$ cat config.mk
export PLATFORM = asap7
export DESIGN_NAME = muldiv_unit
export DESIGN_NICKNAME = d
export VERILOG_FILES = /design/src/rtl/core_types_pkg.sv /design/src/rtl/muldiv_step.sv /design/src/rtl/muldiv_unit.sv
export SDC_FILE = /design/constraint.sdc
export NUM_CORES = 1
export LEC_CHECK = 0
export BUFFER_PORTS_ARGS = -buffer_cell BUFx3_ASAP7_75t_R
export CAP_MARGIN = 20
export CORE_ASPECT_RATIO = 0.8
export CORE_MARGIN = 1
export CORE_UTILIZATION = 55
export CORNER = BC
export DETAILED_ROUTE_END_ITERATION = 16
export PLACE_DENSITY = 0.77
export SLEW_MARGIN = 30
export SYNTH_ARGS = -nofsm -noshare
export SYNTH_HDL_FRONTEND = slang
export SYNTH_SLANG_ARGS = --single-unit
$ cat constraint.sdc
# times in ps, capacitances in fF
create_clock -name clk -period 607 [get_ports clk]
set_input_delay 30.35 -clock clk [delete_from_list [all_inputs] [get_ports clk]]
set_output_delay 30.35 -clock clk [all_outputs]
set_load 10 [all_outputs]
$ cat src/rtl/core_types_pkg.sv
// Shared execute-stage types: M-extension op encoding (funct3) and the
// multiply/divide unit's FSM states.
package core_types_pkg;

  typedef enum logic [2:0] {
    MUL    = 3'b000,
    MULH   = 3'b001,
    MULHSU = 3'b010,
    MULHU  = 3'b011,
    DIV    = 3'b100,
    DIVU   = 3'b101,
    REM    = 3'b110,
    REMU   = 3'b111
  } md_op_t;

  typedef enum logic [1:0] {
    IDLE = 2'd0,
    BUSY = 2'd1,
    DONE = 2'd2
  } md_state_t;

  // funct3[2] separates the divide group from the multiply group
  function automatic logic op_is_div(input md_op_t op);
    return op[2];
  endfunction

endpackage

$ cat src/rtl/muldiv_step.sv
// One combinational iteration: radix-2 shift-add for multiply, or one
// restoring-division step (quotient built in the low half of acc).
module muldiv_step #(
  parameter int N_BITS = 32
) (
  input  logic                  div_mode,
  input  logic [2*N_BITS-1:0]   acc_in,
  input  logic [N_BITS:0]       rem_in,
  input  logic [N_BITS-1:0]     operand,
  output logic [2*N_BITS-1:0]   acc_out,
  output logic [N_BITS:0]       rem_out
);

  logic [N_BITS:0] sum;
  logic [N_BITS:0] rem_shift;
  logic [N_BITS:0] trial;
  logic            q_bit;

  always_comb begin
    sum       = {1'b0, acc_in[2*N_BITS-1:N_BITS]} +
                (acc_in[0] ? {1'b0, operand} : '0);
    // remainder never exceeds N_BITS bits, so dropping the top bit is lossless
    rem_shift = (N_BITS+1)'({rem_in, acc_in[N_BITS-1]});
    trial     = rem_shift - {1'b0, operand};
    q_bit     = ~trial[N_BITS];

    if (div_mode) begin
      acc_out = {acc_in[2*N_BITS-1:N_BITS], acc_in[N_BITS-2:0], q_bit};
      rem_out = q_bit ? trial : rem_shift;
    end else begin
      acc_out = {sum, acc_in[N_BITS-1:1]};
      rem_out = rem_in;
    end
  end

endmodule

$ cat src/rtl/muldiv_unit.sv
// Iterative RV32M multiply/divide unit with valid/ready request and response
// ports; one iteration per cycle, special divide cases resolved at accept.
module muldiv_unit
  import core_types_pkg::*;
#(
  parameter int N_BITS = 32
) (
  input  logic              clk,
  input  logic              rst_n,
  input  logic              flush,
  input  logic              req_valid,
  output logic              req_ready,
  input  md_op_t            md_op,
  input  logic [N_BITS-1:0] in0,
  input  logic [N_BITS-1:0] in1,
  output logic              resp_valid,
  input  logic              resp_ready,
  output logic [N_BITS-1:0] out
);

  localparam int CNT_W = $clog2(N_BITS) + 1;

  md_state_t           state_reg, state_next;
  md_op_t              op_reg, op_next;
  logic [CNT_W-1:0]    cnt_reg, cnt_next;
  logic [2*N_BITS-1:0] acc_reg, acc_next;
  logic [N_BITS:0]     rem_reg, rem_next;
  logic [N_BITS-1:0]   opnd_reg, opnd_next;
  logic                neg_reg, neg_next;
  logic [N_BITS-1:0]   out_reg, out_next;

  logic [2*N_BITS-1:0] step_acc, prod_fix;
  logic [N_BITS:0]     step_rem;
  logic [N_BITS-1:0]   quo_fix, rem_fix;
  logic                a_signed, b_signed, a_neg, b_neg;
  logic [N_BITS-1:0]   mag0, mag1;
  logic                div_zero, div_ovf;

  muldiv_step #(.N_BITS(N_BITS)) u_step (
    .div_mode (op_is_div(op_reg)),
    .acc_in   (acc_reg),
    .rem_in   (rem_reg),
    .operand  (opnd_reg),
    .acc_out  (step_acc),
    .rem_out  (step_rem)
  );

  always_comb begin
    a_signed = (md_op == MULH) || (md_op == MULHSU) || (md_op == DIV) || (md_op == REM);
    b_signed = (md_op == MULH) || (md_op == DIV) || (md_op == REM);
    a_neg    = a_signed & in0[N_BITS-1];
    b_neg    = b_signed & in1[N_BITS-1];
    mag0     = a_neg ? -in0 : in0;
    mag1     = b_neg ? -in1 : in1;
    div_zero = op_is_div(md_op) && (in1 == '0);
    div_ovf  = ((md_op == DIV) || (md_op == REM)) &&
               (in0 == {1'b1, {(N_BITS-1){1'b0}}}) && (in1 == '1);
    prod_fix = neg_reg ? -step_acc : step_acc;
    quo_fix  = neg_reg ? -step_acc[N_BITS-1:0] : step_acc[N_BITS-1:0];
    rem_fix  = neg_reg ? -step_rem[N_BITS-1:0] : step_rem[N_BITS-1:0];
  end

  always_comb begin
    state_next = state_reg;
    op_next    = op_reg;
    cnt_next   = cnt_reg;
    acc_next   = acc_reg;
    rem_next   = rem_reg;
    opnd_next  = opnd_reg;
    neg_next   = neg_reg;
    out_next   = out_reg;
    req_ready  = (state_reg == IDLE);
    resp_valid = (state_reg == DONE);

    case (state_reg)
      IDLE: begin
        if (req_valid && !flush) begin
          op_next = md_op;
          if (div_zero) begin
            out_next   = md_op[1] ? in0 : '1;
            state_next = DONE;
          end else if (div_ovf) begin
            out_next   = md_op[1] ? '0 : {1'b1, {(N_BITS-1){1'b0}}};
            state_next = DONE;
          end else begin
            // multiply: multiplier sits in acc low half; divide: dividend does
            acc_next   = {{N_BITS{1'b0}}, op_is_div(md_op) ? mag0 : mag1};
            opnd_next  = op_is_div(md_op) ? mag1 : mag0;
            rem_next   = '0;
            neg_next   = md_op[1] && op_is_div(md_op) ? a_neg : (a_neg ^ b_neg);
            cnt_next   = CNT_W'(N_BITS - 1);
            state_next = BUSY;
          end
        end
      end
      BUSY: begin
        acc_next = step_acc;
        rem_next = step_rem;
        if (cnt_reg == '0) begin
          case (op_reg)
            MUL:       out_next = prod_fix[N_BITS-1:0];
            DIV, DIVU: out_next = quo_fix;
            REM, REMU: out_next = rem_fix;
            default:   out_next = prod_fix[2*N_BITS-1:N_BITS];
          endcase
          state_next = DONE;
        end else begin
          cnt_next = cnt_reg - CNT_W'(1);
        end
      end
      DONE: begin
        if (resp_ready) state_next = IDLE;
      end
      default: state_next = IDLE;
    endcase

    if (flush) state_next = IDLE;
  end

  always_ff @(posedge clk or negedge rst_n) begin
    if (!rst_n) begin
      state_reg <= IDLE;
      op_reg    <= MUL;
      cnt_reg   <= '0;
      acc_reg   <= '0;
      rem_reg   <= '0;
      opnd_reg  <= '0;
      neg_reg   <= 1'b0;
      out_reg   <= '0;
    end else begin
      state_reg <= state_next;
      op_reg    <= op_next;
      cnt_reg   <= cnt_next;
      acc_reg   <= acc_next;
      rem_reg   <= rem_next;
      opnd_reg  <= opnd_next;
      neg_reg   <= neg_next;
      out_reg   <= out_next;
    end
  end

  assign out = out_reg;

endmodule
# Yosys cells after proc, flatten, opt, wreduce, memory -nomap -nowiden
# Cells that the tools add are included.
# op_classes
bitwise	6
n_mux	40
reduce_logical	25
eq_ne	21
n_addsub	8
# op_table
cell	n
32-bit 2-to-1 mux	18
64-bit 2-to-1 mux	5
32-bit negation	4
32-bit case mux with 2 select lines	2
64-bit case mux with 2 select lines	1
32-bit case mux with 3 select lines	1
32-bit == test, second input constant	2
64-bit negation	1
32-bit by 33-bit adder with 33-bit output	1
33-bit by 32-bit subtractor with 33-bit output	1
32-bit zero test	1
6-bit 2-to-1 mux	4
3-bit == test, second input constant	6
2-bit 2-to-1 mux	6
6-bit case mux with 2 select lines	1
4-bit AND reduction	3
2-bit inequality test, second input constant	4
6-bit zero test	1
1-bit logical OR	6
3-bit by 2-bit inequality test with 1-bit output, second input constant	2
2-bit case mux with 3 select lines	1
6-bit by 1-bit subtractor with 6-bit output, second input constant	1
1-bit logical AND	5
5-bit AND reduction	1
18 further kinds	22
# totals
regBits	172
elab_cells	108

# Longest topological paths before layout
# Gate-level depths: netlist (run 1).
# logic_depth
ltp_word	11
ltp_mapped	23

# Cells and area by module
# Synthesis (run 1) repeated with hierarchy kept, for this count alone.
# hier_totals
hier_cells	2821
hier_area_um2	337.221
# modules_own_cells
module	instances	cells_per_inst	area_per_inst_um2
muldiv_unit	1	1635	212.066
muldiv_step	1	1186	125.155

# Least setup slack after synthesis (run 1)
# OpenSTA, ideal clock, no wires.
# synth_path
kind	register to register
startpoint	register acc_reg[0]
endpoint	register out_reg[31] (netlist: out[31])
setup_slack_ps	6.6
t_arrival_ps	585.7
n_path_buf	6
required_time_ps	592.2
path_stages_with_launch	24
period_less_slack_ps	600.4
cell_sequence	DFFASRHQNx1 BUFx3 BUFx2 BUFx2 BUFx3 BUFx2 BUFx2 OR2x2 FAx1 INVx1 OR3x1 NAND3x1 XNOR2x2 AO21x1 AND3x1 AND3x1 AND4x1 AND5x1 AND3x1 AND4x1 AO31x2 XOR2x2 AO221x1 AO22x2
# synth_via
elab_chain_cells	8
word_cells_on_any_way	10
cone_classes	3 x add/sub; 7 x mux
# synth_lines
item	line_no	text
start: declaration	muldiv_unit.sv:26	logic [2*N_BITS-1:0] acc_reg, acc_next;
start signal: assignment	muldiv_unit.sv:134	acc_reg <= acc_next;
32-bit 2-to-1 mux	muldiv_step.sv:21	(acc_in[0] ? {1'b0, operand} : '0);
32-bit by 33-bit adder with 33-bit output	muldiv_step.sv:20	sum = {1'b0, acc_in[2*N_BITS-1:N_BITS]} +
64-bit 2-to-1 mux (*)	muldiv_step.sv:27	if (div_mode) begin
64-bit negation / 32-bit negation (equally long branches)	muldiv_unit.sv:58, muldiv_unit.sv:59	
64-bit 2-to-1 mux / 32-bit 2-to-1 mux (equally long branches)	muldiv_unit.sv:58, muldiv_unit.sv:59	
32-bit case mux with 3 select lines (*)	muldiv_unit.sv:100	case (op_reg)
32-bit 2-to-1 mux (*)	muldiv_unit.sv:99	if (cnt_reg == '0) begin
32-bit case mux with 2 select lines (*)	muldiv_unit.sv:75	case (state_reg)
end signal: assignment	muldiv_unit.sv:138	out_reg <= out_next;
end: declaration	muldiv_unit.sv:30	logic [N_BITS-1:0] out_reg, out_next;
# Every way passes the cells marked *; elsewhere a longest branch is shown, timed or not. The select of a mux whose other input is x is not followed.
# A chain may end at the register's enable or synchronous reset.

# Worst setup path after layout (run 1)
# layout_path
startpoint	register op_reg[2]
endpoint	register out_reg[26] (netlist: out[26])
# layout_via
elab_chain_cells	6
word_cells_on_any_way	18
cone_classes	3 x add/sub; 4 x eq/ne; 8 x mux; 3 x reduce/logical
# layout_lines
item	line_no	text
start: declaration	muldiv_unit.sv:24	md_op_t op_reg, op_next;
start signal: assignment	muldiv_unit.sv:132	op_reg <= op_next;
64-bit 2-to-1 mux / 32-bit 2-to-1 mux (equally long branches)	muldiv_step.sv:27	
64-bit negation (tied with other cells)	muldiv_unit.sv:58	prod_fix = neg_reg ? -step_acc : step_acc;
64-bit 2-to-1 mux (tied with other cells)	muldiv_unit.sv:58	
32-bit case mux with 3 select lines (*)	muldiv_unit.sv:100	
32-bit 2-to-1 mux (*)	muldiv_unit.sv:99	
32-bit case mux with 2 select lines (*)	muldiv_unit.sv:75	
# Marks and branches as above.

==> results of run 1 <==
==> synth_stat cells, types with 36 or more instances <==
cell / count / share of area, %
OA211x2: 123 / 4.2
AND2x2: 200 / 5.1
XNOR2x2: 179 / 8.4
OR4x1: 36 / 1.1
OAI21x1: 48 / 1.6
INVx1: 174 / 2.2
OAI22x1: 55 / 2.3
XOR2x2: 90 / 4.2
OA21x2: 126 / 3.7
NOR2x1: 113 / 2.9
DFFASRHQNx1: 172 / 19
AO21x1: 258 / 6.6
AND4x1: 69 / 2.1
BUFx2: 190 / 4.0
AND3x1: 150 / 3.8
AO221x1: 42 / 1.8
OR2x2: 87 / 2.2
AOI21x1: 85 / 2.9
NAND2x1: 164 / 4.2
OR3x1: 88 / 2.2
AO32x1: 61 / 2.1
==> cell type report <==
class                           instances  area share (%)
Tap cell                              206            1.64
Tie cell                              172            2.06
Multi-Input combinational cell       2231            69.3
Inverter                              176            2.12
Clock inverter                         12           0.773
Timing Repair Buffer                  191            4.70
Sequential cell                       172            17.8
Clock buffer                           20            1.63
==> worst min path at each step <==
stage / from / end / slack (ps)
final: in0[0] / out[0] / 3
after global routing: in0[0] / out[0] / 2
after CTS: flush / state_reg[1] / 0.4
after detailed placement: cnt_reg[5] / cnt_reg[5] / 37
after global placement: cnt_reg[5] / cnt_reg[5] / 36
after floorplan: rst_n / acc_reg[0] / 13
==> layer usage <==
layer | global-route usage, % | share of wire (%) | vias to the layer above
M1 | - | - | 10289
M2 | 38.7 | 32 | 16093
M3 | 30.5 | 45 | 3110
M4 | 7.91 | 20 | 272
M5 | 2.51 | 2.6 | 16
M6 | 0.645 | 0.46 | 0
M7 | 0 | 0 | -
==> report_power, final <==
group | switching [mW] | internal (mW) | leakage, nW
logic | 1.50 | 1.36 | 200
clock network | 0.227 | 0.300 | 7.09
registers | 0.224 | 0.515 | 19.3
total | 1.96 | 2.18 | 227
==> cell families (layout without fill, tap and decap cells) <==
logic type / count (synthesis) / count (layout) / synth area share (%)
AOI/OAI and AO/OA: 945 / 945 / 33.3
buffers and inverters: 397 / 399 / 7.19
xor gates and xnor gates: 272 / 272 / 12.7
DFF: 172 / 172 / 19.0
adders and majority gates: 24 / 24 / 0.960
other: 1 / 172 / 0.0127
and+or+nand+nor: 990 / 990 / 26.9
==> worst reg2reg max path, stage delays in order (launching register included) <==
cell and delay [ps]:
DFFASRHQNx1 51, BUFx6f 26, BUFx6f 110, BUFx16f 51
OA211x2 119, AO221x1 28, OR3x1 32, NAND2x1 16
AOI211x1 18, AO21x1 27, NAND2x1 9, XNOR2x2 26
AO221x1 20, AO21x1 16, AO32x1 23
==> layout by cell type, fill, tap and decap left out, drive strengths merged, types with 42 or more instances in the layout <==
master and instances:
AO21 259, TIEHI 172, XOR2 90, AND4 71, OR2 87, OA211 123
OAI21 48, AND3 150, BUF 211, OAI22 55, AO221 42, XNOR2 182
NOR2 114, OR3 89, NAND2 164, AOI21 85, OA21 126, AND2 201
DFFASRHQN 172, INV 181, AO32 61
==> timing repair <==
item                                   4_1_cts  5_1_grt
endpoints found under the hold margin       57        6
setup buffers                                0        0
hold buffers                                37        1
==> metrics by stage <==
| stage | area (sq um) | power, mW |
|---|---|---|
| 2_1_floorplan | 351 | 3.20 |
| 5_1_grt | 366 | 4.21 |
| 6_report | 366 | 4.14 |
| 3_5_place_dp | 354 | 3.54 |
| 3_3_place_gp | 354 | 3.50 |
| 4_1_cts | 365 | 4.07 |
==> results.cfg, run 1 <==
[route]
remaining_drc_errors = 0
wl_m2_mm = 3.26
wl_mm = 10.2
routed-wl-m4_mm = 2.03
vias_per_cell = 9.36
wl_m3_mm = 4.59
first_pass_iters = 4
dr.first_iter.drc_count = 880
antenna_left = 0
num_vias = 29780
wire_per_inst_um = 3.21

[clocking]
cts_sinks = 172
ctsLongestPathBuffers = 2
ctsRootBufferMaster = BUFx8
path_clk_slew_ps = 13
htreeDepth = 4
cts_tree = built
cts_resized = 0
insertion_delay_ps = 66
cts_made_buffers = 17

[sta]
tns_ps = 0
finalHoldViolCount = 0
timing.final.ws_setup_ps = 26.5
holdWs_ps = 3.31
slew_viol_final = 0
slew_headroom_pct = 20.3
clock_skew_ps = 7.74
setup_viol = 0
tightest_slew_ps = 255
fmax_mhz = 1720
rsz0062_at_grt = no
min_period_over_period_pct = 95.6
fin_crit_ps = 581

[pwr]
power_density_nw_per_um2 = 11300
p_leak_nw = 227
irDropWorstVdd_mv = 5.67

[setup_path]
critPathRequiredTime_ps = 663
critical_path_class = reg -> reg
critPathLaunch = op_reg[2]
r2r_start = op_reg[2]
cp_slowest_cell = OA211x2
crit_path_cell_trace = BUFx6f > BUFx6f > BUFx16f > OA211x2 > AO221x1 > OR3x1 > NAND2x1 > AOI211x1 > AO21x1 > NAND2x1 > XNOR2x2 > AO221x1 > AO21x1 > AO32x1
r2r_cells = 14
critPathTopFamily = compound AO/OA/AOI/OAI gates
path_depth = 14
endpoint = out[26]
cp-start-kind = register
crit_fanout = 65
arrival_ps = 636
crit_buf_inv = 3
worstSetupEndpointType = register
r2r-end = out[26]
critical_path.max_stage_delay_ps = 65
reg2reg_slack_ps = 26

[synth]
synth_cell_types = 51
synthArstFlopShare_pct = 100
yosysSeqAreaShare_pct = 19.0
yosysWarnings = 1
syn_avg_cell_area_sq_um = 0.123
synth_cells = 2801
syn_area_sq_um = 343
ys.flop_type = DFFASRHQNx1
synth.ff_latch_count = 172

[hold_path]
whs_path_depth = 3
hold_class = in -> reg

[global_route]
grt_pass1_vias = 25177
grt-ovfl-total = 0
grt_pass1_wl_mm = 14.8
grt.total_usage_pct = 16.3
grt_max_degree = 103

[floorplan]
io_pins = 106
die_w_um = 29.9
fp.dieArea_sq_um = 729
fp.coreArea_sq_um = 617
rows = 82
initial_core_util_pct = 55.7
fp.dieH_um = 24.3

[finish]
multi_input_area_sq_um = 254
n_antenna_cell = 0
final_nets = 3035
drive_above_1_share_pct = 38.0
register_area_sq_um = 65.2
syn_to_final_growth_pct = 6.59
fillCellCount = 3170
largest_reg_flops = 64
fin_cells = 3180
utilization_pct = 59.3

[flow_run]
maxCapViolCount = 0

[placed_design]
place_ws_ps = 59.3
dp.cells = 3108
io_buffer_count = 105
dp_hpwl_mm = 7.82
routabilityCongestion = 0.668

[status]
status = completed
(Power assumes the default switching activity.)
==> inputs of run 2 (changes only) <==
- ABC_CLOCK_PERIOD_IN_PS: default -> 607
- GPL_TIMING_DRIVEN: default -> 0
- PLACE_DENSITY: 0.77 -> 0.79
==> results.cfg, run 2 (synthesis gave the netlist of run 1 again) <==
[setup_path]
crit_buf_inv = 3
r2r-end = out[31]
reg2reg_slack_ps = 2
crit_top_cell = AND3x1
r2r_start = acc_reg[0]
crit_path_cell_trace = BUFx3 > BUFx12f > OR2x2 > FAx1 > INVx1 > OR3x1 > NAND3x1 > XNOR2x2 > AO21x1 > AND3x1 > AND3x1 > AND4x1 > AND5x1 > AND3x1 > AND4x1 > AO31x2 > XOR2x2 > AO221x1 > AO22x2
r2r_cells = 19
cp-start-kind = register
worstSetupEndpointType = register
critPathRequiredTime_ps = 656
cp_slowest_cell = DFFASRHQNx1
arrival_ps = 654
critPathTopFamily = simple AND/OR/NAND/NOR gates
critical_path_class = reg -> reg
crit_fanout = 30
critical_path.max_stage_delay_ps = 39

[clocking]
ctsLongestPathBuffers = 2
ctsRootBufferMaster = BUFx8
cts_tree = built
cts_sinks = 172
path_clk_slew_ps = 12
cts_made_buffers = 17
insertion_delay_ps = 70
htreeDepth = 4

[route]
routed-wl-m4_mm = 2.86
wl_m3_mm = 4.89
remaining_drc_errors = 0
num_vias = 32123
first_pass_iters = 5
wl_m2_mm = 3.46
vias_per_cell = 9.55
wl_mm = 11.8
wire_per_inst_um = 3.49
dr.first_iter.drc_count = 1014
antenna_left = 0

[placed_design]
io_buffer_count = 104
dp_hpwl_mm = 9.54
routabilityCongestion = 0.719
place_ws_ps = -97.6

[finish]
utilization_pct = 61.4
layout_commonest_cell = AO21x1
largest_reg_flops = 64
final_cell_mix = 258 x AO21x1, 227 x BUFx2, 200 x AND2x2
syn_to_final_growth_pct = 10.3
multi_input_area_sq_um = 253
drive_above_1_share_pct = 41.5
n_antenna_cell = 0
fillCellCount = 3185
register_area_sq_um = 65.2
final_nets = 3220

[sta]
timing.final.ws_setup_ps = 1.77
setup_viol = 0
slew_viol_final = 0
tns_ps = 0
min_period_over_period_pct = 99.7
rsz0062_at_grt = no
fmax_mhz = 1650
tightest_slew_ps = 164
fin_crit_ps = 605
clock_skew_ps = 12.4
finalHoldViolCount = 0
slew_headroom_pct = 48.6

[global_route]
grt_max_degree = 61
grt_pass1_vias = 26846
grt-ovfl-total = 0
grt_pass1_wl_mm = 16.5
grt.total_usage_pct = 18.7

[pwr]
switching_share_pct = 48.1
power_switching_mw = 2.05
total_power_mw = 4.27
p_leak_nw = 237
internal_power_mw = 2.21
irDropWorstVdd_mv = 4.57
seqPwrFrac_pct = 14.5
power_density_nw_per_um2 = 11300
clock_power_share_pct = 11.9
combinationalPowerShare_pct = 73.6

[hold_path]
hold_class = in -> async

[floorplan]
fp.dieH_um = 24.3
fp.coreArea_sq_um = 617
rows = 82
fp.dieArea_sq_um = 729
die_w_um = 29.9
io_pins = 106
initial_core_util_pct = 55.7

[flow_run]
maxCapViolCount = 0

[status]
status = completed
[run 2: worst max path at each step]
| stage | startpoint | end | slack (ps) | cells past startpoint |
|---|---|---|---|---|
| CTS | acc_reg[0] | out[31] | 10 | 19 |
| global route | acc_reg[0] | out[31] | 0.4 | 19 |
| floorplan | acc_reg[0] | out[31] | 7 | 23 |
| finish | acc_reg[0] | out[31] | 2 | 19 |
| detailed placement | acc_reg[0] | out[31] | -98 | 23 |
| global placement | acc_reg[0] | out[31] | -93 | 23 |
[run 2: power by group through the flow]
stage / logic, mW / registers (mW) / clock network [mW]
final: 3.14 / 0.619 / 0.507
after global routing: 3.18 / 0.624 / 0.522
after CTS: 3.05 / 0.616 / 0.507
after detailed placement: 3.04 / 0.624 / 0
after global placement: 3.01 / 0.624 / 0
after floorplan: 2.59 / 0.608 / 0
[run 2: tightest hold or removal path, delay by kind of cell]
kind                   cells  cell delay, ps
buffers and inverters      4              58
[run 2: area by class of cell]
class | count | share of cell area, %
timing repair buffer | 159 | 3.71
clock buffer | 18 | 1.45
buffer | 217 | 4.45
inverter | 176 | 2.04
sequential | 172 | 17.2
tap | 206 | 1.59
clock inverter | 14 | 0.673
tie | 172 | 1.99
multi-input combinational | 2231 | 66.9
[run 2: metrics by stage]
step	hold WS (ps)	cells	area, sq um
after global routing	2.16	3365	379
final	3.20	3365	379
after CTS	0.0865	3354	378
after global placement	36.5	3282	366
after floorplan	13.4	2972	351
after detailed placement	37.8	3285	367
[run 2: per-layer routing]
metal	vias up	GRT usage, %	part of all wire (%)
M1	10659	-	-
M2	16787	42.7	29
M7	-	0	0
M6	0	0.636	0.76
M4	474	12.7	24
M5	80	4.61	3.8
M3	4123	32.6	42
[run 2: what timing repair did]
action / in CTS / in global routing
endpoints found under the setup margin: 25 / 5
resized for setup: 3 / 2
hold buffers: 41 / 0
pin swaps: 0 / 0
cloned: 0 / 2
endpoints found under the hold margin: 69 / 0
setup buffers: 0 / 9
==> inputs of run 3 (changes only) <==
--- a/config.mk
+++ b/config.mk
@@ -6,4 +6,5 @@
 export NUM_CORES = 1
 export LEC_CHECK = 0
+export ABC_AREA = 1
 export ABC_CLOCK_PERIOD_IN_PS = 607
 export BUFFER_PORTS_ARGS = -buffer_cell BUFx3_ASAP7_75t_R
@@ -11,9 +12,9 @@
 export CORE_ASPECT_RATIO = 0.8
 export CORE_MARGIN = 1
-export CORE_UTILIZATION = 55
+export CORE_UTILIZATION = 58
 export CORNER = BC
 export DETAILED_ROUTE_END_ITERATION = 16
 export GPL_TIMING_DRIVEN = 0
-export PLACE_DENSITY = 0.79
+export PLACE_DENSITY = 0.83
 export SLEW_MARGIN = 30
 export SYNTH_ARGS = -nofsm -noshare
==> constraint.sdc (replaced) <==
# times in ps, capacitances in fF
create_clock -name clk -period 607 [get_ports clk]
set_input_delay 30.35 -clock clk [delete_from_list [all_inputs] [get_ports clk]]
set_output_delay 30.35 -clock clk [all_outputs]
set_load 0.5 [all_outputs]
==> results.cfg, run 3 <==
[status]
status = completed

[route]
wl_mm = 11.1
antenna_left = 0
dr.first_iter.drc_count = 737
num_vias = 30462
vias_per_cell = 8.45
remaining_drc_errors = 0
first_pass_iters = 4
wire_per_inst_um = 3.09

[global_route]
grt_pass1_wl_mm = 15.7
grt.total_usage_pct = 18.7
grt_pass1_vias = 25183
grt_max_degree = 62
grt-ovfl-total = 0

[sta]
clock_skew_ps = 6.93
tns_ps = 0
setup_viol = 0
fin_crit_ps = 505
min_period_over_period_pct = 83.2
fmax_mhz = 1980
timing.final.ws_setup_ps = 102
slew_headroom_pct = 36.0
finalHoldViolCount = 0
slew_viol_final = 0
rsz0062_at_grt = no
tightest_slew_ps = 205

[setup_path]
critical_path_class = reg -> reg
crit_fanout = 10
crit_buf_inv = 5
critPathRequiredTime_ps = 656
cp-start-kind = register
critical_path.max_stage_delay_ps = 56
worstSetupEndpointType = register
arrival_ps = 554
crit_top_cell = OAI21x1
critPathTopFamily = simple AND/OR/NAND/NOR gates
cp_slowest_cell = DFFASRHQNx1

[floorplan]
fp.coreArea_sq_um = 587
fp.dieArea_sq_um = 695
rows = 80
io_pins = 106
initial_core_util_pct = 58.7
fp.dieH_um = 23.8
die_w_um = 29.2

[synth]
synthDominantCellAreaShare_pct = 18.9
synth_xor_area_share_pct = 9.43
syn_avg_cell_area_sq_um = 0.113
synth_cell_types = 44
synth.ff_latch_count = 172
synth-compound-area-share_pct = 31.5
synthArstFlopShare_pct = 100
yosysSeqAreaShare_pct = 18.9
yosys-top-cells-area = DFFASRHQNx1 19%, NOR2x1 9.7%, OAI21x1 9.2%, NAND2x1 8.6%, AOI21x1 7.7%
synthTopCellsByCount = 411 x INVx1, 380 x NOR2x1, 339 x NAND2x1, 271 x OAI21x1
synth.largest_area_cell = DFFASRHQNx1
synth_cells = 3057
yosysWarnings = 1
synth_most_common_cell = INVx1
syn_area_sq_um = 344
synth_comb_area_leader = compound AO/OA/AOI/OAI gates
synthSimpleGateAreaFrac_pct = 31.1
synth_fa_ha_area_share_pct = 0.119
ys.flop_type = DFFASRHQNx1

[clocking]
cts_setup_buffers = 0
cts_made_buffers = 17
cts_tree = built
ctsLongestPathBuffers = 2
insertion_delay_ps = 65
path_clk_slew_ps = 12
ctsRootBufferMaster = BUFx8
htreeDepth = 4
cts_sinks = 172

[hold_path]
hold_class = in -> reg

[finish]
n_antenna_cell = 0
layout_commonest_cell = INVx1
largest_reg_flops = 64
fin_cells = 3606
drive_above_1_share_pct = 25.8
final_cell_mix = 411 x INVx1, 380 x NOR2x1, 339 x NAND2x1
final_nets = 3466
stdcell_area_sq_um = 378
syn_to_final_growth_pct = 9.74

[pwr]
irDropWorstVdd_mv = 5.70
p_leak_nw = 233
power_density_nw_per_um2 = 11100

[placed_design]
placed_cell_area_sq_um = 367
dp.cells = 3535
io_buffer_count = 104
routabilityCongestion = 0.711
place_ws_ps = 113
dp_hpwl_mm = 9.16

[flow_run]
maxCapViolCount = 0
==> run 3: worst paths after layout <==
path                        startpoint          end  slack, ps  cells past startpoint
max                        opnd_reg[0]      out[13]        102                     25
min                            in0[13]      out[13]          1                      4
max reg2reg                opnd_reg[0]      out[13]        102                     25
min reg2reg                    out[14]      out[14]         39                      1
max in group asynchronous        rst_n   cnt_reg[1]        513                      4
min in group asynchronous        rst_n  acc_reg[16]          4                      4
==> run 3: timing repair <==
item,in CTS,in global routing
hold buffers,39,0
hold endpoints to repair,87,0
resized for setup,0,0
==> run 3: final cells by class <==
cell class,count,area [sq um]
buffer,142,11.9
sequential,172,65.2
multi-input combinational,2320,248
fill,3125,209
inverter,422,18.6
tie,172,7.52
timing repair buffer,145,12.6
clock buffer,19,5.45
clock inverter,13,2.13
tap,201,5.86
==> run 3: kinds of logic (layout without fill, tap and decap cells) <==
family	after synthesis	count (layout)
compound gates	979	979
flops	172	172
xor+xnor	202	202
buf+inv	564	741
other cells	1	172
fa+ha+maj	2	2
simple gates	1137	1137
==> run 3: through the flow <==
stage               total power [mW]  util, %  hold slack, ps
detailed placement              3.63     62.6            38.0
CTS                             4.12     64.4           0.226
floorplan                       3.16        -            13.4
global route                    4.28     64.4            1.58
global placement                3.61     62.5            37.9
finish                          4.20     64.4            1.49
==> run 3: power breakdown <==
part	internal, mW	switching [mW]
clock	0.273	0.217
sequential	0.567	0.153
combinational	1.21	1.78
==> run 3: worst reg2reg max path, delay by kind of cell (launching register included) <==
kind	cells	stage delay, ps
buffers and inverters	5	103
flip-flops	1	56
adder cells (fa/ha/maj)	1	36
XOR/XNOR	1	26
AND/OR/NAND/NOR	10	157
AO/OA/AOI/OAI	8	114
==> run 3: layer usage <==
metal	wire, um	GRT usage [%]	vias to the layer above
M1	-	-	10537
M2	3380	43.7	15790
M3	4520	31.8	3629
M4	2780	13.5	420
M5	354	3.79	76
M6	93	0.376	10
M7	8	0	-
